**src/rtl/if_id_buf_pkg.sv**
```systemverilog
// Shared widths, encodings and the pipe word carried from fetch to decode.
package if_id_buf_pkg;
  localparam int DATA_W = 16;
  localparam logic [DATA_W-1:0] NOP_INSTR  = 16'h0800;
  localparam logic [DATA_W-1:0] HALT_INSTR = 16'h0000;
  localparam int OP_HI = 15;
  localparam int OP_LO = 11;

  typedef struct packed {
    logic [DATA_W-1:0] instr;
    logic [DATA_W-1:0] pc_inc;
  } pipe_word_t;

  function automatic logic is_halt(input logic [DATA_W-1:0] instr);
    return instr[OP_HI:OP_LO] == HALT_INSTR[OP_HI:OP_LO];
  endfunction
endpackage

```
**src/rtl/if_id_buf_if.sv**
```systemverilog
// Fetch-side and decode-side handshake bundle of the IF/ID buffer.
// A word moves on a rising edge exactly when valid and ready are both high;
// valid never depends on ready, and ready never depends on the same-cycle valid.
interface if_id_buf_if;
  import if_id_buf_pkg::*;

  logic              in_valid;
  logic              in_ready;
  logic [DATA_W-1:0] in_instr;
  logic [DATA_W-1:0] in_pc_inc;
  logic              out_valid;
  logic              out_ready;
  logic [DATA_W-1:0] out_instr;
  logic [DATA_W-1:0] out_pc_inc;

  modport slave (
    input  in_valid, in_instr, in_pc_inc, out_ready,
    output in_ready, out_valid, out_instr, out_pc_inc
  );

  modport master (
    output in_valid, in_instr, in_pc_inc, out_ready,
    input  in_ready, out_valid, out_instr, out_pc_inc
  );
endinterface

```
**src/rtl/if_id_buf_entry.sv**
```systemverilog
// One valid+word register; clear wins over load.
module if_id_entry
  import if_id_buf_pkg::*;
(
  input  logic       clk,
  input  logic       rst,
  input  logic       clear,
  input  logic       load,
  input  pipe_word_t d,
  output logic       valid,
  output pipe_word_t q
);

  always_ff @(posedge clk or negedge rst) begin
    if (!rst) begin
      valid <= 1'b0;
      q     <= '0;
    end else if (clear) begin
      valid <= 1'b0;
      q     <= '0;
    end else if (load) begin
      valid <= 1'b1;
      q     <= d;
    end
  end

endmodule

```
**src/rtl/if_id_buf.sv**
```systemverilog
// Two-entry IF/ID buffer: head register feeds decode, skid register absorbs
// one cycle of back-pressure; flush empties it, HALT blocks further input.
module if_id_buf
  import if_id_buf_pkg::*;
(
  input  logic         clk,
  input  logic         rst,
  input  logic         flush,
  if_id_buf_if.slave   bus,
  output logic         halt_seen,
  output logic [1:0]   occupancy
);

  pipe_word_t in_word, head_d, head_q, skid_q;
  logic head_valid, skid_valid;
  logic head_load, head_clr, skid_load, skid_clr;
  logic push, pop;

  // The skid entry is only ever valid behind a valid head, so the count is exact.
  assign occupancy    = {1'b0, head_valid} + {1'b0, skid_valid};
  assign bus.in_ready = ~skid_valid & ~halt_seen & ~flush;

  assign push    = bus.in_valid & bus.in_ready;
  assign pop     = head_valid & bus.out_ready;
  assign in_word = '{instr: bus.in_instr, pc_inc: bus.in_pc_inc};

  // Head takes the skid word when draining from full, otherwise the fetched word.
  assign head_d    = skid_valid ? skid_q : in_word;
  assign head_load = ~flush & ((push & (~head_valid | pop)) | (pop & skid_valid));
  assign head_clr  = flush | (pop & ~push & ~skid_valid);
  assign skid_load = ~flush & push & ~pop & head_valid;
  assign skid_clr  = flush | (pop & skid_valid);

  if_id_entry u_head (
    .clk   (clk),
    .rst   (rst),
    .clear (head_clr),
    .load  (head_load),
    .d     (head_d),
    .valid (head_valid),
    .q     (head_q)
  );

  if_id_entry u_skid (
    .clk   (clk),
    .rst   (rst),
    .clear (skid_clr),
    .load  (skid_load),
    .d     (in_word),
    .valid (skid_valid),
    .q     (skid_q)
  );

  always_ff @(posedge clk or negedge rst) begin
    if (!rst) begin
      halt_seen <= 1'b0;
    end else if (flush) begin
      halt_seen <= 1'b0;
    end else if (push && is_halt(bus.in_instr)) begin
      halt_seen <= 1'b1;
    end
  end

  assign bus.out_valid  = head_valid;
  assign bus.out_instr  = head_valid ? head_q.instr  : NOP_INSTR;
  assign bus.out_pc_inc = head_valid ? head_q.pc_inc : '0;

endmodule

```
**src/flat_wrapper.sv**
```systemverilog
// flat-port wrapper written by rule: the top's interface ports become plain ports
module if_id_buf_flat import if_id_buf_pkg::*;
  (clk, rst, flush, halt_seen, occupancy, bus_in_valid, bus_in_instr, bus_in_pc_inc, bus_out_ready, bus_in_ready, bus_out_valid, bus_out_instr, bus_out_pc_inc);
  if_id_buf_if bus_i ();
  input  logic clk;
  input  logic rst;
  input  logic flush;
  output logic halt_seen;
  output logic [1:0] occupancy;
  input wire logic [$bits(bus_i.in_valid)-1:0] bus_in_valid;
  input wire logic [$bits(bus_i.in_instr)-1:0] bus_in_instr;
  input wire logic [$bits(bus_i.in_pc_inc)-1:0] bus_in_pc_inc;
  input wire logic [$bits(bus_i.out_ready)-1:0] bus_out_ready;
  output wire logic [$bits(bus_i.in_ready)-1:0] bus_in_ready;
  output wire logic [$bits(bus_i.out_valid)-1:0] bus_out_valid;
  output wire logic [$bits(bus_i.out_instr)-1:0] bus_out_instr;
  output wire logic [$bits(bus_i.out_pc_inc)-1:0] bus_out_pc_inc;
  assign bus_i.in_valid = bus_in_valid;
  assign bus_i.in_instr = bus_in_instr;
  assign bus_i.in_pc_inc = bus_in_pc_inc;
  assign bus_i.out_ready = bus_out_ready;
  assign bus_in_ready = bus_i.in_ready;
  assign bus_out_valid = bus_i.out_valid;
  assign bus_out_instr = bus_i.out_instr;
  assign bus_out_pc_inc = bus_i.out_pc_inc;
  if_id_buf u_core (.clk(clk), .rst(rst), .flush(flush), .bus(bus_i), .halt_seen(halt_seen), .occupancy(occupancy));
endmodule
```
**config.mk**
```make
export PLATFORM = ihp-sg13g2
export DESIGN_NAME = if_id_buf_flat
export DESIGN_NICKNAME = d
export VERILOG_FILES = /design/src/rtl/if_id_buf_pkg.sv /design/src/rtl/if_id_buf_if.sv /design/src/rtl/if_id_buf_entry.sv /design/src/rtl/if_id_buf.sv /design/src/flat_wrapper.sv
export SDC_FILE = /design/constraint.sdc
export NUM_CORES = 1
export LEC_CHECK = 0
export ABC_AREA = 1
export BUFFER_PORTS_ARGS = -buffer_cell sg13g2_buf_2
export CORE_ASPECT_RATIO = 0.9
export CORE_MARGIN = 20
export CORE_UTILIZATION = 44
export DETAILED_ROUTE_END_ITERATION = 10
export PLACE_DENSITY_LB_ADDON = 0.1
export REMOVE_ABC_BUFFERS = 1
export SYNTH_ARGS = -nofsm -noshare
export SYNTH_HDL_FRONTEND = slang
export SYNTH_HIERARCHICAL = 1
export SYNTH_SLANG_ARGS = --single-unit
export TNS_END_PERCENT = 100
```
**constraint.sdc**
```tcl
create_clock -name clk -period 2.4 [get_ports clk]
set_input_delay 0.6 -clock clk [delete_from_list [all_inputs] [get_ports clk]]
set_output_delay 0.6 -clock clk [all_outputs]
set_load 0.05 [all_outputs]
```
**ihp-sg13g2_excerpts/config.mk**
```make
# Some lines of ihp-sg13g2/config.mk
# A value set with ?= is a default, which the design's own settings replace.
export DONT_USE_CELLS += \
sg13g2_lgcp_1 \
sg13g2_sighold \
sg13g2_slgcp_1 \
sg13g2_dfrbp_2
export IO_PLACER_V ?= Metal2
export IO_PLACER_H ?= Metal3
export MIN_ROUTING_LAYER    ?= Metal2
export MAX_ROUTING_LAYER    ?= Metal5
```
**ihp-sg13g2_excerpts/tech.lef**
```lef
# Some lines of ihp-sg13g2/lef/sg13g2_tech.lef
LAYER Metal2
  TYPE ROUTING ;
  DIRECTION VERTICAL ;
  PITCH 0.48 ;
  WIDTH 0.20 ;
END Metal2
LAYER Metal3
  TYPE ROUTING ;
  DIRECTION HORIZONTAL ;
  PITCH 0.42 ;
  WIDTH 0.20 ;
END Metal3
LAYER Metal4
  TYPE ROUTING ;
  DIRECTION VERTICAL ;
  PITCH 0.48 ;
  WIDTH 0.20 ;
END Metal4
LAYER Metal5
  TYPE ROUTING ;
  DIRECTION HORIZONTAL ;
  PITCH 0.42 ;
  WIDTH 0.20 ;
END Metal5
# Some lines of ihp-sg13g2/lef/sg13g2_stdcell.lef
SITE CoreSite
  CLASS CORE ;
  SIZE 0.48 BY 3.78 ;
END CoreSite
```
**ihp-sg13g2_excerpts/setRC.tcl**
```tcl
# Some lines of ihp-sg13g2/setRC.tcl
# kohm/um and pF/um, for estimates until the routed wires are extracted.
set_layer_rc -layer Metal2 -resistance 2.53519E-03 -capacitance 1.69121E-04
set_layer_rc -layer Metal3 -resistance 1.54329E-03 -capacitance 1.82832E-04
set_layer_rc -layer Metal4 -resistance 6.31424E-04 -capacitance 1.66454E-04
set_layer_rc -layer Metal5 -resistance 6.84051E-04 -capacitance 8.57431E-05
set_wire_rc -signal -resistance 2.07259E-03 -capacitance 1.73072E-04
set_wire_rc -clock -resistance 2.48603E-03 -capacitance 1.44812E-04
```
**ihp-sg13g2_excerpts/cells.lib**
```liberty
/* Parts of the Liberty data used for synthesis and timing (excerpt, values as in the source).
   Cells: for some kinds of gate, the type with the most instances after synthesis of run 1. It also
   covers part of the worst setup path after layout of run 1. Delay tables are given for some arcs
   of that path, cut to the rows and columns near its slews and loads. Other cells, attributes and
   tables are omitted. */
/* ihp-sg13g2/lib/sg13g2_stdcell_typ_1p20V_25C.lib */
library (sg13g2_stdcell_typ_1p20V_25C) {
  delay_model : table_lookup;
  capacitive_load_unit (1,pf);
  leakage_power_unit : "1pW";
  time_unit : "1ns";
  voltage_unit : "1V";
  nom_temperature : 25;
  nom_voltage : 1.2;
  operating_conditions (sg13g2_stdcell_typ_1p20V_25C) {
    process : 1;
    temperature : 25;
    voltage : 1.2;
  }
  lu_table_template (TIMING_DELAY_7x7ds1) {
    variable_1 : input_net_transition;
    variable_2 : total_output_net_capacitance;
  }
  cell (sg13g2_buf_1) {
    area : 7.2576;
    pin (X) {
      direction : "output";
      function : "A";
      timing () {
        related_pin : "A";
        timing_sense : positive_unate;
        timing_type : combinational;
        cell_rise (TIMING_DELAY_7x7ds1) {
          index_1 ("0.0966, 0.174");
          index_2 ("0.0234, 0.039, 0.0648");
          values ( \
            "0.149228, 0.192875, 0.26469", \
            "0.170779, 0.214343, 0.286279" \
          );
        }
      }
    }
    pin (A) {
      direction : "input";
      capacitance : 0.00226339;
      rise_capacitance : 0.00229273;
      fall_capacitance : 0.00223405;
    }
  }
  cell (sg13g2_dfrbpq_1) {
    area : 48.9888;
    cell_leakage_power : 510.516;
    pin (Q) {
      direction : "output";
      function : "IQ";
      timing () {
        related_pin : "CLK";
        timing_sense : non_unate;
        timing_type : rising_edge;
        cell_rise (TIMING_DELAY_7x7ds1) {
          index_1 ("0.0186, 0.0966");
          index_2 ("0.0234, 0.039");
          values ( \
            "0.221556, 0.264872", \
            "0.259702, 0.303134" \
          );
        }
      }
    }
    pin (CLK) {
      direction : "input";
      capacitance : 0.00276968;
      rise_capacitance : 0.00296935;
      fall_capacitance : 0.00253673;
    }
    pin (D) {
      direction : "input";
      capacitance : 0.00141962;
      rise_capacitance : 0.00140953;
      fall_capacitance : 0.00142972;
    }
    pin (RESET_B) {
      direction : "input";
      capacitance : 0.00508666;
      rise_capacitance : 0.00509659;
      fall_capacitance : 0.00507838;
    }
    ff (IQ,IQN) {
      clear : "RESET_B'";
      clocked_on : "CLK";
      next_state : "D";
    }
  }
  cell (sg13g2_inv_1) {
    area : 5.4432;
    cell_leakage_power : 63.0032;
    pin (Y) {
      direction : "output";
      function : "!(A)";
      timing () {
        related_pin : "A";
        timing_sense : negative_unate;
        timing_type : combinational;
        cell_rise (TIMING_DELAY_7x7ds1) {
          index_1 ("0.0186, 0.0966");
          index_2 ("0.001, 0.0234, 0.039");
          values ( \
            "0.0205647, 0.0848969, 0.128137", \
            "0.0398334, 0.127379, 0.172342" \
          );
        }
      }
    }
    pin (A) {
      direction : "input";
      capacitance : 0.00286745;
      rise_capacitance : 0.0029192;
      fall_capacitance : 0.00281571;
    }
  }
  cell (sg13g2_mux2_1) {
    area : 18.144;
    cell_leakage_power : 246.339;
    pin (X) {
      direction : "output";
      function : "(!S*A0)+(S*A1)";
    }
    pin (A0) {
      direction : "input";
      capacitance : 0.00278055;
      rise_capacitance : 0.00282301;
      fall_capacitance : 0.00273808;
    }
    pin (A1) {
      direction : "input";
      capacitance : 0.00288461;
      rise_capacitance : 0.0029269;
      fall_capacitance : 0.00284232;
    }
    pin (S) {
      direction : "input";
      capacitance : 0.00505031;
      rise_capacitance : 0.00509659;
      fall_capacitance : 0.00500403;
    }
  }
  cell (sg13g2_nand2_1) {
    area : 7.2576;
    pin (Y) {
      direction : "output";
      function : "!(A*B)";
      timing () {
        related_pin : "A";
        timing_sense : negative_unate;
        timing_type : combinational;
        cell_fall (TIMING_DELAY_7x7ds1) {
          index_1 ("0.174, 0.3294, 0.6408");
          index_2 ("0.001, 0.0234");
          values ( \
            "0.0657727, 0.201198", \
            "0.083334, 0.257155", \
            "0.108238, 0.339725" \
          );
        }
      }
    }
    pin (A) {
      direction : "input";
      capacitance : 0.00288593;
      rise_capacitance : 0.00292764;
      fall_capacitance : 0.00284422;
    }
    pin (B) {
      direction : "input";
      capacitance : 0.00297812;
      rise_capacitance : 0.00309603;
      fall_capacitance : 0.0028602;
    }
  }
  cell (sg13g2_nand2_2) {
    area : 10.8864;
    cell_leakage_power : 160.595;
    pin (Y) {
      direction : "output";
      function : "!(A*B)";
    }
    pin (A) {
      direction : "input";
      capacitance : 0.00559162;
      rise_capacitance : 0.00568422;
      fall_capacitance : 0.00549903;
    }
    pin (B) {
      direction : "input";
      capacitance : 0.00571313;
      rise_capacitance : 0.00595231;
      fall_capacitance : 0.00547395;
    }
  }
}
```
Yosys cells after proc, flatten, opt, wreduce, memory -nomap -nowiden. Cells that the tools add are included.

Register bits: 67. Word-level logic and storage cells: 48. Latch bits: 0. Bits in read-only memories: 0. Memories kept: 0. Output and inout bits: 37. Bits in writable memories: 0.

Divide/modulo/power cells: 0. Order comparisons: 0. $mul: 0. Bitwise logic cells: 22. Muxes and demuxes: 13. Reduce and logical (&&, ||, !) cells: 5. Equal/unequal tests: 0. Add/subtract/negate cells: 1. Shift-type cells: 0.

Operator list (number): $mux W32 (5); $mux W16 (2); $and A1 B1 Y1 (12); $mux W1 (6); $not A1 Y1 (6); $reduce_bool A2 Y1 (3); $logic_not A5 Y1 (1); $or A1 B1 Y1 (4); $add A1 B1 Y2 (1); $logic_and A1 B1 Y1 (1).

Logic depth before layout (Yosys ltp). Gate-level depths: netlist of run 1.

Depth after elaboration: 9. Mapped depth: 9. Depth with buffers taken out: 6.

Hierarchy. The synthesis of run 1 kept the hierarchy.

Modules (own cells, without submodules): if_id_entry (seq. area each 1616.6 um^2, times used 2, cells an instance 143, area each 2761.5 um^2); if_id_buf (seq. area each 49.0 um^2, times used 1, cells an instance 131, area each 1386.2 um^2).

Worst setup path before layout of run 1. OpenSTA, ideal clock, no wires.

Kind: input to output. Start: input port flush. End: output port bus_in_ready. Arrival: 895 ps. Stages on the path: 3. Path slack: 905 ps. Buffers on the path: 0. Cells stage by stage: nor2_2 > nand2_1 > inv_1.

Cells in the longest elaborated chain, start to end: 2.

Ends and longest elaborated chain: start: declaration (line flat_wrapper.sv:7) `input logic flush;`; $not A1 Y1 (line if_id_buf.sv:21) `assign bus.in_ready = ~skid_valid & ~halt_seen & ~flush;`; $and A1 B1 Y1 (line if_id_buf.sv:21); end: declaration (line flat_wrapper.sv:14) `output wire logic [$bits(bus_i.in_ready)-1:0] bus_in_ready;`.

Every way passes these cells.

Final worst setup path of run 1.
Start: register u_core.u_head.valid. End: output port bus_out_instr[15].

Cells in the longest elaborated chain, start to end: 1.

Ends and longest elaborated chain: start: declaration (line if_id_buf_entry.sv:10) `output logic valid,`; start signal: assignment (line if_id_buf_entry.sv:16) `valid <= 1'b0;`; start signal: assignment (line if_id_buf_entry.sv:19) `valid <= 1'b0;`; start signal: assignment (line if_id_buf_entry.sv:22) `valid <= 1'b1;`; $mux W16 (line if_id_buf.sv:65) `assign bus.out_instr = head_valid ? head_q.instr : NOP_INSTR;`; end: declaration (line flat_wrapper.sv:16) `output wire logic [$bits(bus_i.out_instr)-1:0] bus_out_instr;`.

Every way passes these cells.

The excerpt's cells in the synthesized netlist of run 1.
Cells by type: nand2_2 (number 120, area of all instances 1306.4 um^2); dfrbpq_1 (number 67, area of all instances 3282.2 um^2); nand2_1 (number 47, area of all instances 341.1 um^2); inv_1 (number 37, area of all instances 201.4 um^2); mux2_1 (number 31, area of all instances 562.5 um^2); buf_1 (number 10, area of all instances 72.6 um^2); other types (15) (number 105, area of all instances 1143.1 um^2); total (number 417, area of all instances 6909.2 um^2).

Worst setup path after layout of run 1, arc by arc. With extracted wires. A load is pins plus wire; the timer also models wire resistance, so a delay can differ from the table's value at that load.

Kind: register to output. Launch clock arrival: 0.3300 ns.

Arcs: dfrbpq_1 (pins CLK -> Q, transitions rise -> rise, input wire delay 0.0000 ns, slew at the input 0.0326 ns, fanout 5, output load 0.0241 pF, cell delay 0.2303 ns); buf_1 (pins A -> X, transitions rise -> rise, input wire delay 0.0001 ns, slew at the input 0.1038 ns, fanout 7, output load 0.0301 pF, cell delay 0.1697 ns); buf_1 (pins A -> X, transitions rise -> rise, input wire delay 0.0002 ns, slew at the input 0.1287 ns, fanout 8, output load 0.0462 pF, cell delay 0.2208 ns); nand2_1 (pins A -> Y, transitions rise -> fall, input wire delay 0.0005 ns, slew at the input 0.1931 ns, fanout 1, output load 0.0049 pF, cell delay 0.0922 ns); inv_1 (pins A -> Y, transitions fall -> rise, input wire delay 0.0000 ns, slew at the input 0.0674 ns, fanout 1, output load 0.0052 pF, cell delay 0.0473 ns); buf_2 (pins A -> X, transitions rise -> rise, input wire delay 0.0001 ns, slew at the input 0.0374 ns, fanout 1, output load 0.0531 pF, cell delay 0.1438 ns).

Arrival: 1.2358 ns. Required time: 1.8000 ns. Path slack: 0.5642 ns.

==> results of run 1 <==
cell usage after synthesis, drive strengths merged:
library cell  instances
a21oi                 2
and2                  1
buf                  28
dfrbpq               67
inv                  39
mux2                 31
nand2               167
nand2b                1
nand3                65
nor2                  9
nor2b                 2
nor3                  1
o21ai                 3
xor2                  1
worst max path at each step:
stage / end / slack, ns / depth (start not counted)
floorplan: u_core/u_head/q[28] / -0.06 / 6
global placement: u_core/u_skid/q[8] / 0.52 / 9
detailed placement: u_core/u_skid/q[25] / 0.42 / 9
CTS: bus_out_instr[13] / 0.55 / 5
global route: bus_out_instr[9] / 0.44 / 5
finish: bus_out_instr[15] / 0.56 / 5
worst max-delay path, delay by kind of cell (launching register included):
kind / cells / cell delay, ns
buffers and inverters: 4 / 0.58
and+or+nand+nor: 1 / 0.09
DFF: 1 / 0.23
layout make-up:
type,instances,area (sq um)
fill,882,6929
sequential,67,3282
multi-input combinational,283,2988
timing repair buffer,124,1036
clock buffer,17,391.9
inverter,39,215.9
clock inverter,13,70.76
routing by layer:
layer   GRT usage, %  routed length, microns  share of wire, %
Metal3         11.87                    6303                48
Metal2         15.45                    6695                51
Metal4             0                      17              0.13
Metal5             0                       0                 0
report_power, final:
group	internal, mW	switching [mW]	total [mW]
Sequential	1.58	0.0219	1.60
Clock	0.518	0.317	0.836
Combinational	0.0969	0.165	0.262
Total	2.19	0.505	2.70
registers in the layout, summed over array words and instances, names as in the netlist:
signal               flops
u_core/u_head/q         32
u_core/u_skid/valid      1
u_core/u_skid/q         32
u_core/halt_seen         1
u_core/u_head/valid      1
per-stage QoR:
stage	hold WS [ns]	total power, mW
after floorplan	0.2656	1.767
after global placement	0.2752	1.879
after detailed placement	0.2789	1.881
after CTS	0.2886	2.722
after global routing	0.2977	2.796
final	0.2847	2.698
cell families after synthesis:
kind of cell	Yosys count
and+or+nand+nor	246
AOI/OAI and AO/OA	5
buffers and inverters	67
muxes	31
xor gates and xnor gates	1
DFF	67
==> impl_metrics.env, run 1 <==
export IMPL_synth_distinct_cells=21
export IMPL_post_cts_resized=0
export IMPL_tap_cell_count=0
export IMPL_critPathCaptureType="output port"
export IMPL_wl_per_cell_microns=23.97
export IMPL_worstSetupStartpoint="u_core/u_head/valid"
export IMPL_syn_instance_count=417
export IMPL_critPathMaxStageDelay_ns=0.23
export IMPL_die_height_microns=158.9
export IMPL_rows=30
export IMPL_root_buffer="buf_4"
export IMPL_fp_dieW_microns=172.1
export IMPL_hold_start="u_core/u_head/q[28]"
export IMPL_final_common_cell="nand2_2"
export IMPL_synthTopCellsByArea="dfrbpq_1 (48%), nand2_2 (19%), nand3_1 (8.5%)"
export IMPL_cp_required_ns=1.80
export IMPL_drive_gt1_share_pct=40.15
export IMPL_cp_common_cell="buf_1"
export IMPL_grt_overflow=0
export IMPL_reg2reg_from="u_core/u_skid/valid"
export IMPL_place_area_sq_um=7523
export IMPL_setup_violations=0
export IMPL_finalSetupTns_ns=0
export IMPL_powerDensity_nw_per_um2=337.9
export IMPL_place_ws_ns=0.4175
export IMPL_finish_instance_area_sq_um=7985
export IMPL_finalCritPeriodShare_pct=76.49
export IMPL_final_cells=543
export IMPL_drcViolationCount=0
export IMPL_synth_comb_area_leader="simple AND/OR/NAND/NOR gates"
export IMPL_cts_sinks=67
export IMPL_worstSetupStartpointType="flop"
export IMPL_grt_util_all_layers_pct=6.759
export IMPL_hold_viol=0
export IMPL_criticalPathCategory="flop to output port"
export IMPL_synth_seq_cells=67
export IMPL_maxSlewViolCount=0
export IMPL_holdCritPathClass="flop to flop"
export IMPL_drt_total_wl_microns=13020
export IMPL_via_per_inst=5.459
export IMPL_maxCapViolCount=0
export IMPL_synth_top_area_share_pct=47.51
export IMPL_post_route_util_pct=53.54
export IMPL_cts_inserted_buffers=17
export IMPL_dieArea_sq_um=27340
export IMPL_skew_ns=0.003445
export IMPL_ys_seq_area_share_pct=47.51
export IMPL_antenna_left=0
export IMPL_regToRegSetupSlack_ns=0.84
export IMPL_hold_end="u_core/u_head/q[28]"
export IMPL_worstHoldPathCells=2
export IMPL_status="finished with violations"
export IMPL_synth_top_area_cell="dfrbpq_1"
export IMPL_cp_cell_sequence="buf_1, buf_1, nand2_1, inv_1, buf_2"
export IMPL_ys_warn_count=6
export IMPL_path_clk_slew_ns=0.03
export IMPL_num_vias=2964
export IMPL_synth_compound_area_share_pct=0.6565
export IMPL_ff2ff_path_depth=8
export IMPL_htree_levels=4
export IMPL_initialDrtViolationCount=100
export IMPL_gp_congestion=0.5200
export IMPL_r2r_end="u_core/u_skid/q[25]"
export IMPL_synth_area_sq_um=6909
export IMPL_start_util_pct=46.33
export IMPL_io_pins=74
export IMPL_drv_fanout=1
export IMPL_cts_tree="built"
export IMPL_nets=569
export IMPL_ctsHoldBuffers=0
export IMPL_worstPathArrival_ns=1.24
export IMPL_cp_slowest_cell="dfrbpq_1"
export IMPL_tightest_slew_ns=0.2456
export IMPL_cellLeakagePower_nw=476.0
export IMPL_relSlewSlack_pct=90.20
export IMPL_antenna_found_initial=0
export IMPL_cp_max_fo=8
export IMPL_vdd_drop_max_v=0.006171
export IMPL_place_inst=513
export IMPL_antennaDiodeCount=0
export IMPL_clk_latency_ns=0.33
export IMPL_yosys_area_share_simple_pct=34.24
export IMPL_io_buffers=73
export IMPL_min_period_ns=1.836
export IMPL_cts_setup_buffers=0
export IMPL_setup_ws_ns=0.5642
export IMPL_yosys_area_share_xor_xnor_pct=0.2101
export IMPL_place_hpwl_microns=10220
export IMPL_area_growth_pct=15.57
export IMPL_grt_max_degree=17
export IMPL_violations="fanout limit"
export IMPL_grt_pass1_vias=3279
export IMPL_postSynthAreaPerCell_sq_um=16.57
export IMPL_rsz0062_at_grt="no"
export IMPL_final_cell_mix="nand2_2 (120), buf_2 (75), dfrbpq_1 (67)"
export IMPL_max_clock_freq_mhz=544.7
export IMPL_clock_path_buffers=2
export IMPL_coreArea_sq_um=14910
export IMPL_muxShareOfSynthArea_pct=8.141
export IMPL_first_pass_iters=4
export IMPL_grt_pass1_wl_microns=21070
(Power assumes the default switching activity.)
==> run 2: changes to the inputs <==
--- a/config.mk
+++ b/config.mk
@@ -5,7 +5,7 @@
 export SDC_FILE = /design/constraint.sdc
 export NUM_CORES = 1
 export LEC_CHECK = 0
-export ABC_AREA = 1
+export ABC_AREA = 0
 export BUFFER_PORTS_ARGS = -buffer_cell sg13g2_buf_2
 export CORE_ASPECT_RATIO = 0.9
 export CORE_MARGIN = 20
==> constraint.sdc (replaced) <==
create_clock -name clk -period 1.87 [get_ports clk]
set_input_delay 0.4675 -clock clk [delete_from_list [all_inputs] [get_ports clk]]
set_output_delay 0.4675 -clock clk [all_outputs]
set_load 0.05 [all_outputs]
==> run 2 against run 1 <==
Net effect:
- the run still ends with fanout limit unresolved
- clock skew grew 0.0012 ns
- global-route usage shrank 0.30 points
- sequential cell count is the same
- synthesized cell count shrank 10%
- sequential power grew 26%
- register-to-register slack lost 0.34 ns
- first-iteration DRC count grew 13%
- worst hold slack gained 0.0042 ns
- routed wire length shrank 4.4%
- worst setup slack lost 0.39 ns
- final area shrank 3.6%
- core utilization shrank 1.8 points
- highest routed layer unchanged
- largest power group unchanged
==> impl_metrics.env, run 2 <==
export IMPL_status="finished with violations"
export IMPL_violations="fanout limit"
export IMPL_switching_share_pct=17.41
export IMPL_regToRegSetupSlack_ns=0.50
export IMPL_num_vias=2841
export IMPL_wl_metal4_microns=100
export IMPL_place_area_sq_um=7232
export IMPL_htree_levels=4
export IMPL_grt_pass1_vias=3098
export IMPL_skew_ns=0.004675
export IMPL_maxSlewViolCount=0
export IMPL_via_per_inst=5.671
export IMPL_maxCapViolCount=0
export IMPL_p_clk_share_pct=32.3
export IMPL_place_ws_ns=0.2942
export IMPL_vdd_drop_max_v=0.007622
export IMPL_yosys_top_cells_count="dfrbpq_1 (67), nand2_1 (65), nand2b_1 (65), a21oi_2 (34), and2_1 (33)"
export IMPL_grt_max_degree=17
export IMPL_cp_common_cell="buf_1"
export IMPL_synth_seq_cells=67
export IMPL_first_pass_iters=4
export IMPL_root_buffer="buf_4"
export IMPL_wl_metal2_microns=6385
export IMPL_cts_sinks=67
export IMPL_synth_top_area_cell="dfrbpq_1"
export IMPL_cp_max_fo=8
export IMPL_criticalPathCategory="flop to output port"
export IMPL_worstSetupStartpointType="flop"
export IMPL_powerDensity_nw_per_um2=435.7
export IMPL_gp_congestion=0.4912
export IMPL_synthTopCellsByArea="dfrbpq_1 (48%), nand2b_1 (8.7%), mux2_1 (8.3%)"
export IMPL_post_route_util_pct=51.78
export IMPL_antennaDiodeCount=0
export IMPL_use_metal2_pct=15.34
export IMPL_dieArea_sq_um=27060
export IMPL_finish_instance_area_sq_um=7695
export IMPL_tightest_slew_ns=0.2633
export IMPL_io_pins=74
export IMPL_grt_util_all_layers_pct=6.463
export IMPL_cellLeakagePower_nw=482.3
export IMPL_cp_slowest_cell="dfrbpq_1"
export IMPL_cp_required_ns=1.40
export IMPL_nets=527
export IMPL_synthFlopType="dfrbpq_1"
export IMPL_area_growth_pct=12.88
export IMPL_cts_tree="built"
export IMPL_synth_area_sq_um=6817
export IMPL_postSynthAreaPerCell_sq_um=18.18
export IMPL_synth_top_area_share_pct=48.15
export IMPL_finalCritPeriodShare_pct=90.77
export IMPL_p_int_mw=2.769
export IMPL_reg_largest_list="u_core/u_head/q: 32 flops, u_core/u_skid/q: 32 flops"
export IMPL_coreArea_sq_um=14860
export IMPL_clk_latency_ns=0.33
export IMPL_metal3_length_microns=5951
export IMPL_ys_seq_area_share_pct=48.15
export IMPL_path_clk_slew_ns=0.03
export IMPL_synth_most_common_cell="dfrbpq_1"
export IMPL_pwr_share_comb_pct=7.8
export IMPL_hold_slack_ns=0.2889
export IMPL_final_cell_mix="buf_2 (81), dfrbpq_1 (67), nand2b_1 (65), nand2_1 (65), buf_1 (44)"
export IMPL_setup_ws_ns=0.1726
export IMPL_ys_warn_count=6
export IMPL_cp_top_family="buffers and inverters"
export IMPL_final_cells=501
export IMPL_post_cts_resized=0
export IMPL_holdCritPathClass="input pin to flop"
export IMPL_io_buffers=73
export IMPL_p_seq_share_pct=59.9
export IMPL_place_hpwl_microns=9683
export IMPL_rows=30
export IMPL_wl_per_cell_microns=24.82
export IMPL_metal4_usage_pct=0
export IMPL_cts_setup_buffers=0
export IMPL_final_common_cell="buf_2"
export IMPL_drcViolationCount=0
export IMPL_min_period_ns=1.697
export IMPL_initialDrtViolationCount=113
export IMPL_top_usage_layer="Metal2"
export IMPL_syn_instance_count=375
export IMPL_rsz0062_at_grt="no"
export IMPL_cts_inserted_buffers=17
export IMPL_die_height_microns=158.1
export IMPL_critPathMaxStageDelay_ns=0.30
export IMPL_fp_dieW_microns=171.2
export IMPL_hold_viol=0
export IMPL_p_switching_mw=0.5837
export IMPL_ctsHoldBuffers=0
export IMPL_drive_gt1_share_pct=26.75
export IMPL_antenna_left=0
export IMPL_clock_path_buffers=2
export IMPL_synth_distinct_cells=22
export IMPL_cp_cell_sequence="buf_1, buf_1, and2_1, buf_2"
export IMPL_start_util_pct=45.87
export IMPL_gr_usage_metal3_pct=11.00
export IMPL_drt_total_wl_microns=12440
export IMPL_place_inst=471
export IMPL_drv_fanout=1
export IMPL_grt_overflow=0
export IMPL_antenna_found_initial=0
export IMPL_crit_buf_inv=3
export IMPL_relSlewSlack_pct=89.50
export IMPL_tap_cell_count=0
export IMPL_grt_pass1_wl_microns=19350
export IMPL_max_clock_freq_mhz=589.1
export IMPL_setup_violations=0
export IMPL_worstPathArrival_ns=1.23
export IMPL_critPathCaptureType="output port"
-- run 2: changes by cell type after synthesis, sizes merged, moves of 4 or more --
| cell | delta |
|---|---|
| inv | -37 |
| nand2b | +64 |
| a21oi | +64 |
| nand2 | -102 |
| nor2 | -4 |
| and2 | +32 |
| nand3 | -65 |
-- run 2: kinds of logic (layout without fill, tap and decap cells) --
| group | count (synthesis) | after routing | synth area share, % |
|---|---|---|---|
| AO/OA/AOI/OAI | 69 | 69 | 12.00 |
| AND/OR/NAND/NOR | 175 | 175 | 21.64 |
| XOR/XNOR | 1 | 1 | 0.2129 |
| multiplexers | 31 | 31 | 8.251 |
| flip-flops | 67 | 67 | 48.15 |
| buffers and inverters | 32 | 158 | 9.742 |
-- run 2: cell type report --
| cell class | instances | area, sq um |
|---|---|---|
| clock buffers | 17 | 391.9 |
| clock inverters | 13 | 70.76 |
| fillers | 885 | 7165 |
| inverters | 2 | 10.89 |
| multi-input cells | 276 | 2870 |
| flip-flops and latches | 67 | 3282 |
| repair buffers | 126 | 1069 |
-- run 2: power by group through the flow --
stage               combinational, mW  clock, mW  sequential (mW)
global placement                0.261          0             2.03
CTS                             0.263       1.10             2.01
detailed placement              0.262          0             2.03
global route                    0.285       1.16             2.01
floorplan                       0.163          0             2.03
finish                          0.260       1.08             2.01
-- run 2: worst paths after layout --
kind,from,to,cells after the start
max,u_core/u_head/valid,bus_out_pc_inc[8],4
min,flush,u_core/halt_seen,2
max reg2reg,u_core/u_head/valid,u_core/u_skid/q[3],6
min reg2reg,u_core/u_head/q[29],u_core/u_head/q[29],2
max in group asynchronous,rst,u_core/u_head/q[2],3
min in group asynchronous,rst,u_core/u_skid/q[11],1
-- run 2: per-stage QoR --
| stage | power [mW] | setup TNS, ns |
|---|---|---|
| final | 3.353 | 0 |
| after global routing | 3.453 | 0 |
| after CTS | 3.374 | 0 |
| after detailed placement | 2.292 | 0 |
| after global placement | 2.290 | 0 |
| after floorplan | 2.197 | -64.90 |
-- run 2: per-layer routing --
metal / vias up / share of wire, %
Metal3: 18 / 48
Metal2: 1301 / 51
Metal1: 1522 / -
Metal4: 0 / 0.80
Metal5: - / 0
==> run 3: changes to the inputs <==
--- a/config.mk
+++ b/config.mk
@@ -7,10 +7,11 @@
 export LEC_CHECK = 0
 export ABC_AREA = 0
 export BUFFER_PORTS_ARGS = -buffer_cell sg13g2_buf_2
-export CORE_ASPECT_RATIO = 0.9
+export CORE_ASPECT_RATIO = 1.75
 export CORE_MARGIN = 20
 export CORE_UTILIZATION = 44
 export DETAILED_ROUTE_END_ITERATION = 10
+export MAX_ROUTING_LAYER = Metal4
 export PLACE_DENSITY_LB_ADDON = 0.1
 export REMOVE_ABC_BUFFERS = 1
 export SYNTH_ARGS = -nofsm -noshare
==> run 3 against run 2 <==
Net effect:
- the flow still finishes with violations (fanout limit)
- highest routed layer unchanged
- final area rose by 4.8%
- count of clock-buffer cells in the layout did not move
- core utilization rose by 2.5 points
==> impl_metrics.env, run 3 (synthesis gave the netlist of run 2 again) <==
export IMPL_status="finished with violations"
export IMPL_violations="fanout limit"
export IMPL_rsz0062_at_grt="no"
export IMPL_grt_pass1_wl_microns=19170
export IMPL_holdCritPathClass="flop to flop"
export IMPL_cp_common_cell="buf_1"
export IMPL_first_pass_iters=4
export IMPL_area_growth_pct=18.31
export IMPL_max_clock_freq_mhz=589.2
export IMPL_antenna_left=0
export IMPL_dieArea_sq_um=27440
export IMPL_final_cells=503
export IMPL_post_cts_resized=0
export IMPL_maxSlewViolCount=0
export IMPL_setup_ws_ns=0.1729
export IMPL_crit_buf_inv=3
export IMPL_clk_latency_ns=0.29
export IMPL_vdd_drop_max_v=0.003475
export IMPL_cts_tree="built"
export IMPL_cp_max_fo=8
export IMPL_cp_required_ns=1.40
export IMPL_place_inst=473
export IMPL_start_util_pct=45.87
export IMPL_metal3_length_microns=5126
export IMPL_drcViolationCount=0
export IMPL_cellLeakagePower_nw=469.8
export IMPL_htree_levels=4
export IMPL_maxCapViolCount=0
export IMPL_tap_cell_count=0
export IMPL_initialDrtViolationCount=104
export IMPL_criticalPathCategory="flop to output port"
export IMPL_antenna_found_initial=0
export IMPL_drive_gt1_share_pct=26.44
export IMPL_drt_total_wl_microns=12320
export IMPL_clock_path_buffers=2
export IMPL_worstSetupStartpointType="flop"
export IMPL_setup_violations=0
export IMPL_tightest_slew_ns=0.2521
export IMPL_grt_overflow=0
export IMPL_final_cell_mix="buf_2 (80), dfrbpq_1 (67), nand2b_1 (65), nand2_1 (65), buf_1 (47)"
export IMPL_hold_start="u_core/u_head/q[6]"
export IMPL_drv_fanout=1
export IMPL_cp_depth=4
export IMPL_via_per_inst=5.537
export IMPL_place_hpwl_microns=9492
export IMPL_worstPathArrival_ns=1.23
export IMPL_grt_pass1_vias=3048
export IMPL_finalCritPeriodShare_pct=90.75
export IMPL_reg_largest_list="u_core/u_head/q: 32 flops, u_core/u_skid/q: 32 flops"
export IMPL_powerDensity_nw_per_um2=507.2
export IMPL_cp_top_family="buffers and inverters"
export IMPL_worstSetupStartpoint="u_core/u_head/valid"
export IMPL_coreArea_sq_um=14860
export IMPL_regToRegSetupSlack_ns=0.52
export IMPL_path_clk_slew_ns=0.03
export IMPL_critPathCapture="bus_out_instr[8]"
export IMPL_skew_ns=0.004558
export IMPL_cts_setup_buffers=0
export IMPL_fp_dieW_microns=134.1
export IMPL_hold_viol=0
export IMPL_ff2ff_path_depth=6
export IMPL_cp_cell_sequence="buf_1, buf_1, and2_1, buf_2"
export IMPL_die_height_microns=204.7
export IMPL_grt_max_degree=17
export IMPL_final_common_cell="buf_2"
export IMPL_grt_util_all_layers_pct=8.868
export IMPL_num_vias=2785
export IMPL_fillers=859
export IMPL_gp_congestion=0.6237
export IMPL_ctsHoldBuffers=0
export IMPL_reg2reg_from="u_core/u_skid/valid"
export IMPL_wl_metal4_microns=63
export IMPL_relSlewSlack_pct=89.95
export IMPL_wl_metal2_microns=7134
export IMPL_cts_inserted_buffers=17
export IMPL_min_period_ns=1.697
export IMPL_cts_sinks=67
export IMPL_root_buffer="buf_8"
export IMPL_cp_slowest_cell="dfrbpq_1"
export IMPL_wl_per_cell_microns=24.50
export IMPL_io_buffers=73
export IMPL_rows=42
export IMPL_critPathCaptureType="output port"
export IMPL_io_pins=74
export IMPL_nets=529
export IMPL_top_layer="Metal4"
export IMPL_antennaDiodeCount=0
export IMPL_post_route_util_pct=54.27
export IMPL_critPathMaxStageDelay_ns=0.26
export IMPL_r2r_end="u_core/u_head/q[11]"
export IMPL_place_ws_ns=0.2885
export IMPL_hold_slack_ns=0.3003
## run 3: final cells by class
cell class / instances / area [sq um] / area share [%]
clock inverters: 13 / 70.76 / 0.8774
flip-flops and latches: 67 / 3282 / 40.70
clock buffers: 17 / 749.3 / 9.291
multi-input cells: 276 / 2870 / 35.59
inverters: 2 / 10.89 / 0.1350
repair buffers: 128 / 1081 / 13.41
## run 3: how the worst min path moves through the flow
stage                         end  slack, ns  depth (start not counted)
6_report       u_core/u_head/q[6]       0.30                          2
5_1_grt          u_core/halt_seen       0.30                          2
4_1_cts        u_core/u_skid/q[9]       0.30                          2
3_5_place_dp   u_core/u_skid/q[9]       0.29                          2
3_3_place_gp   u_core/u_skid/q[6]       0.29                          2
2_1_floorplan  u_core/u_head/q[0]       0.28                          2
## run 3: worst min-delay path, stage by stage (launching register included)
cell and delay [ns]:
dfrbpq_1 0.17, nand2b_1 0.04, a21oi_1 0.05
## run 3: layer usage
layer / track usage, % / vias to the layer above
Metal2: 16.79 / 1226
Metal1: - / 1532
Metal5: - / -
Metal3: 9.592 / 27
Metal4: 0 / 0
## run 3: report_power, final
part	internal, mW	total (mW)	switching [mW]
Clock	1.30	1.82	0.521
Combinational	0.112	0.260	0.148
Sequential	2.00	2.01	0.0154
Total	3.41	4.09	0.685
## run 3: metrics by stage
stage               area [sq um]  TNS [ns]  total power [mW]
CTS                         8065         0             4.123
detailed placement          7245         0             2.290
finish                      8065         0             4.091
floorplan                   6164    -64.90             2.197
global placement            7245         0             2.288
global route                8065         0             4.206
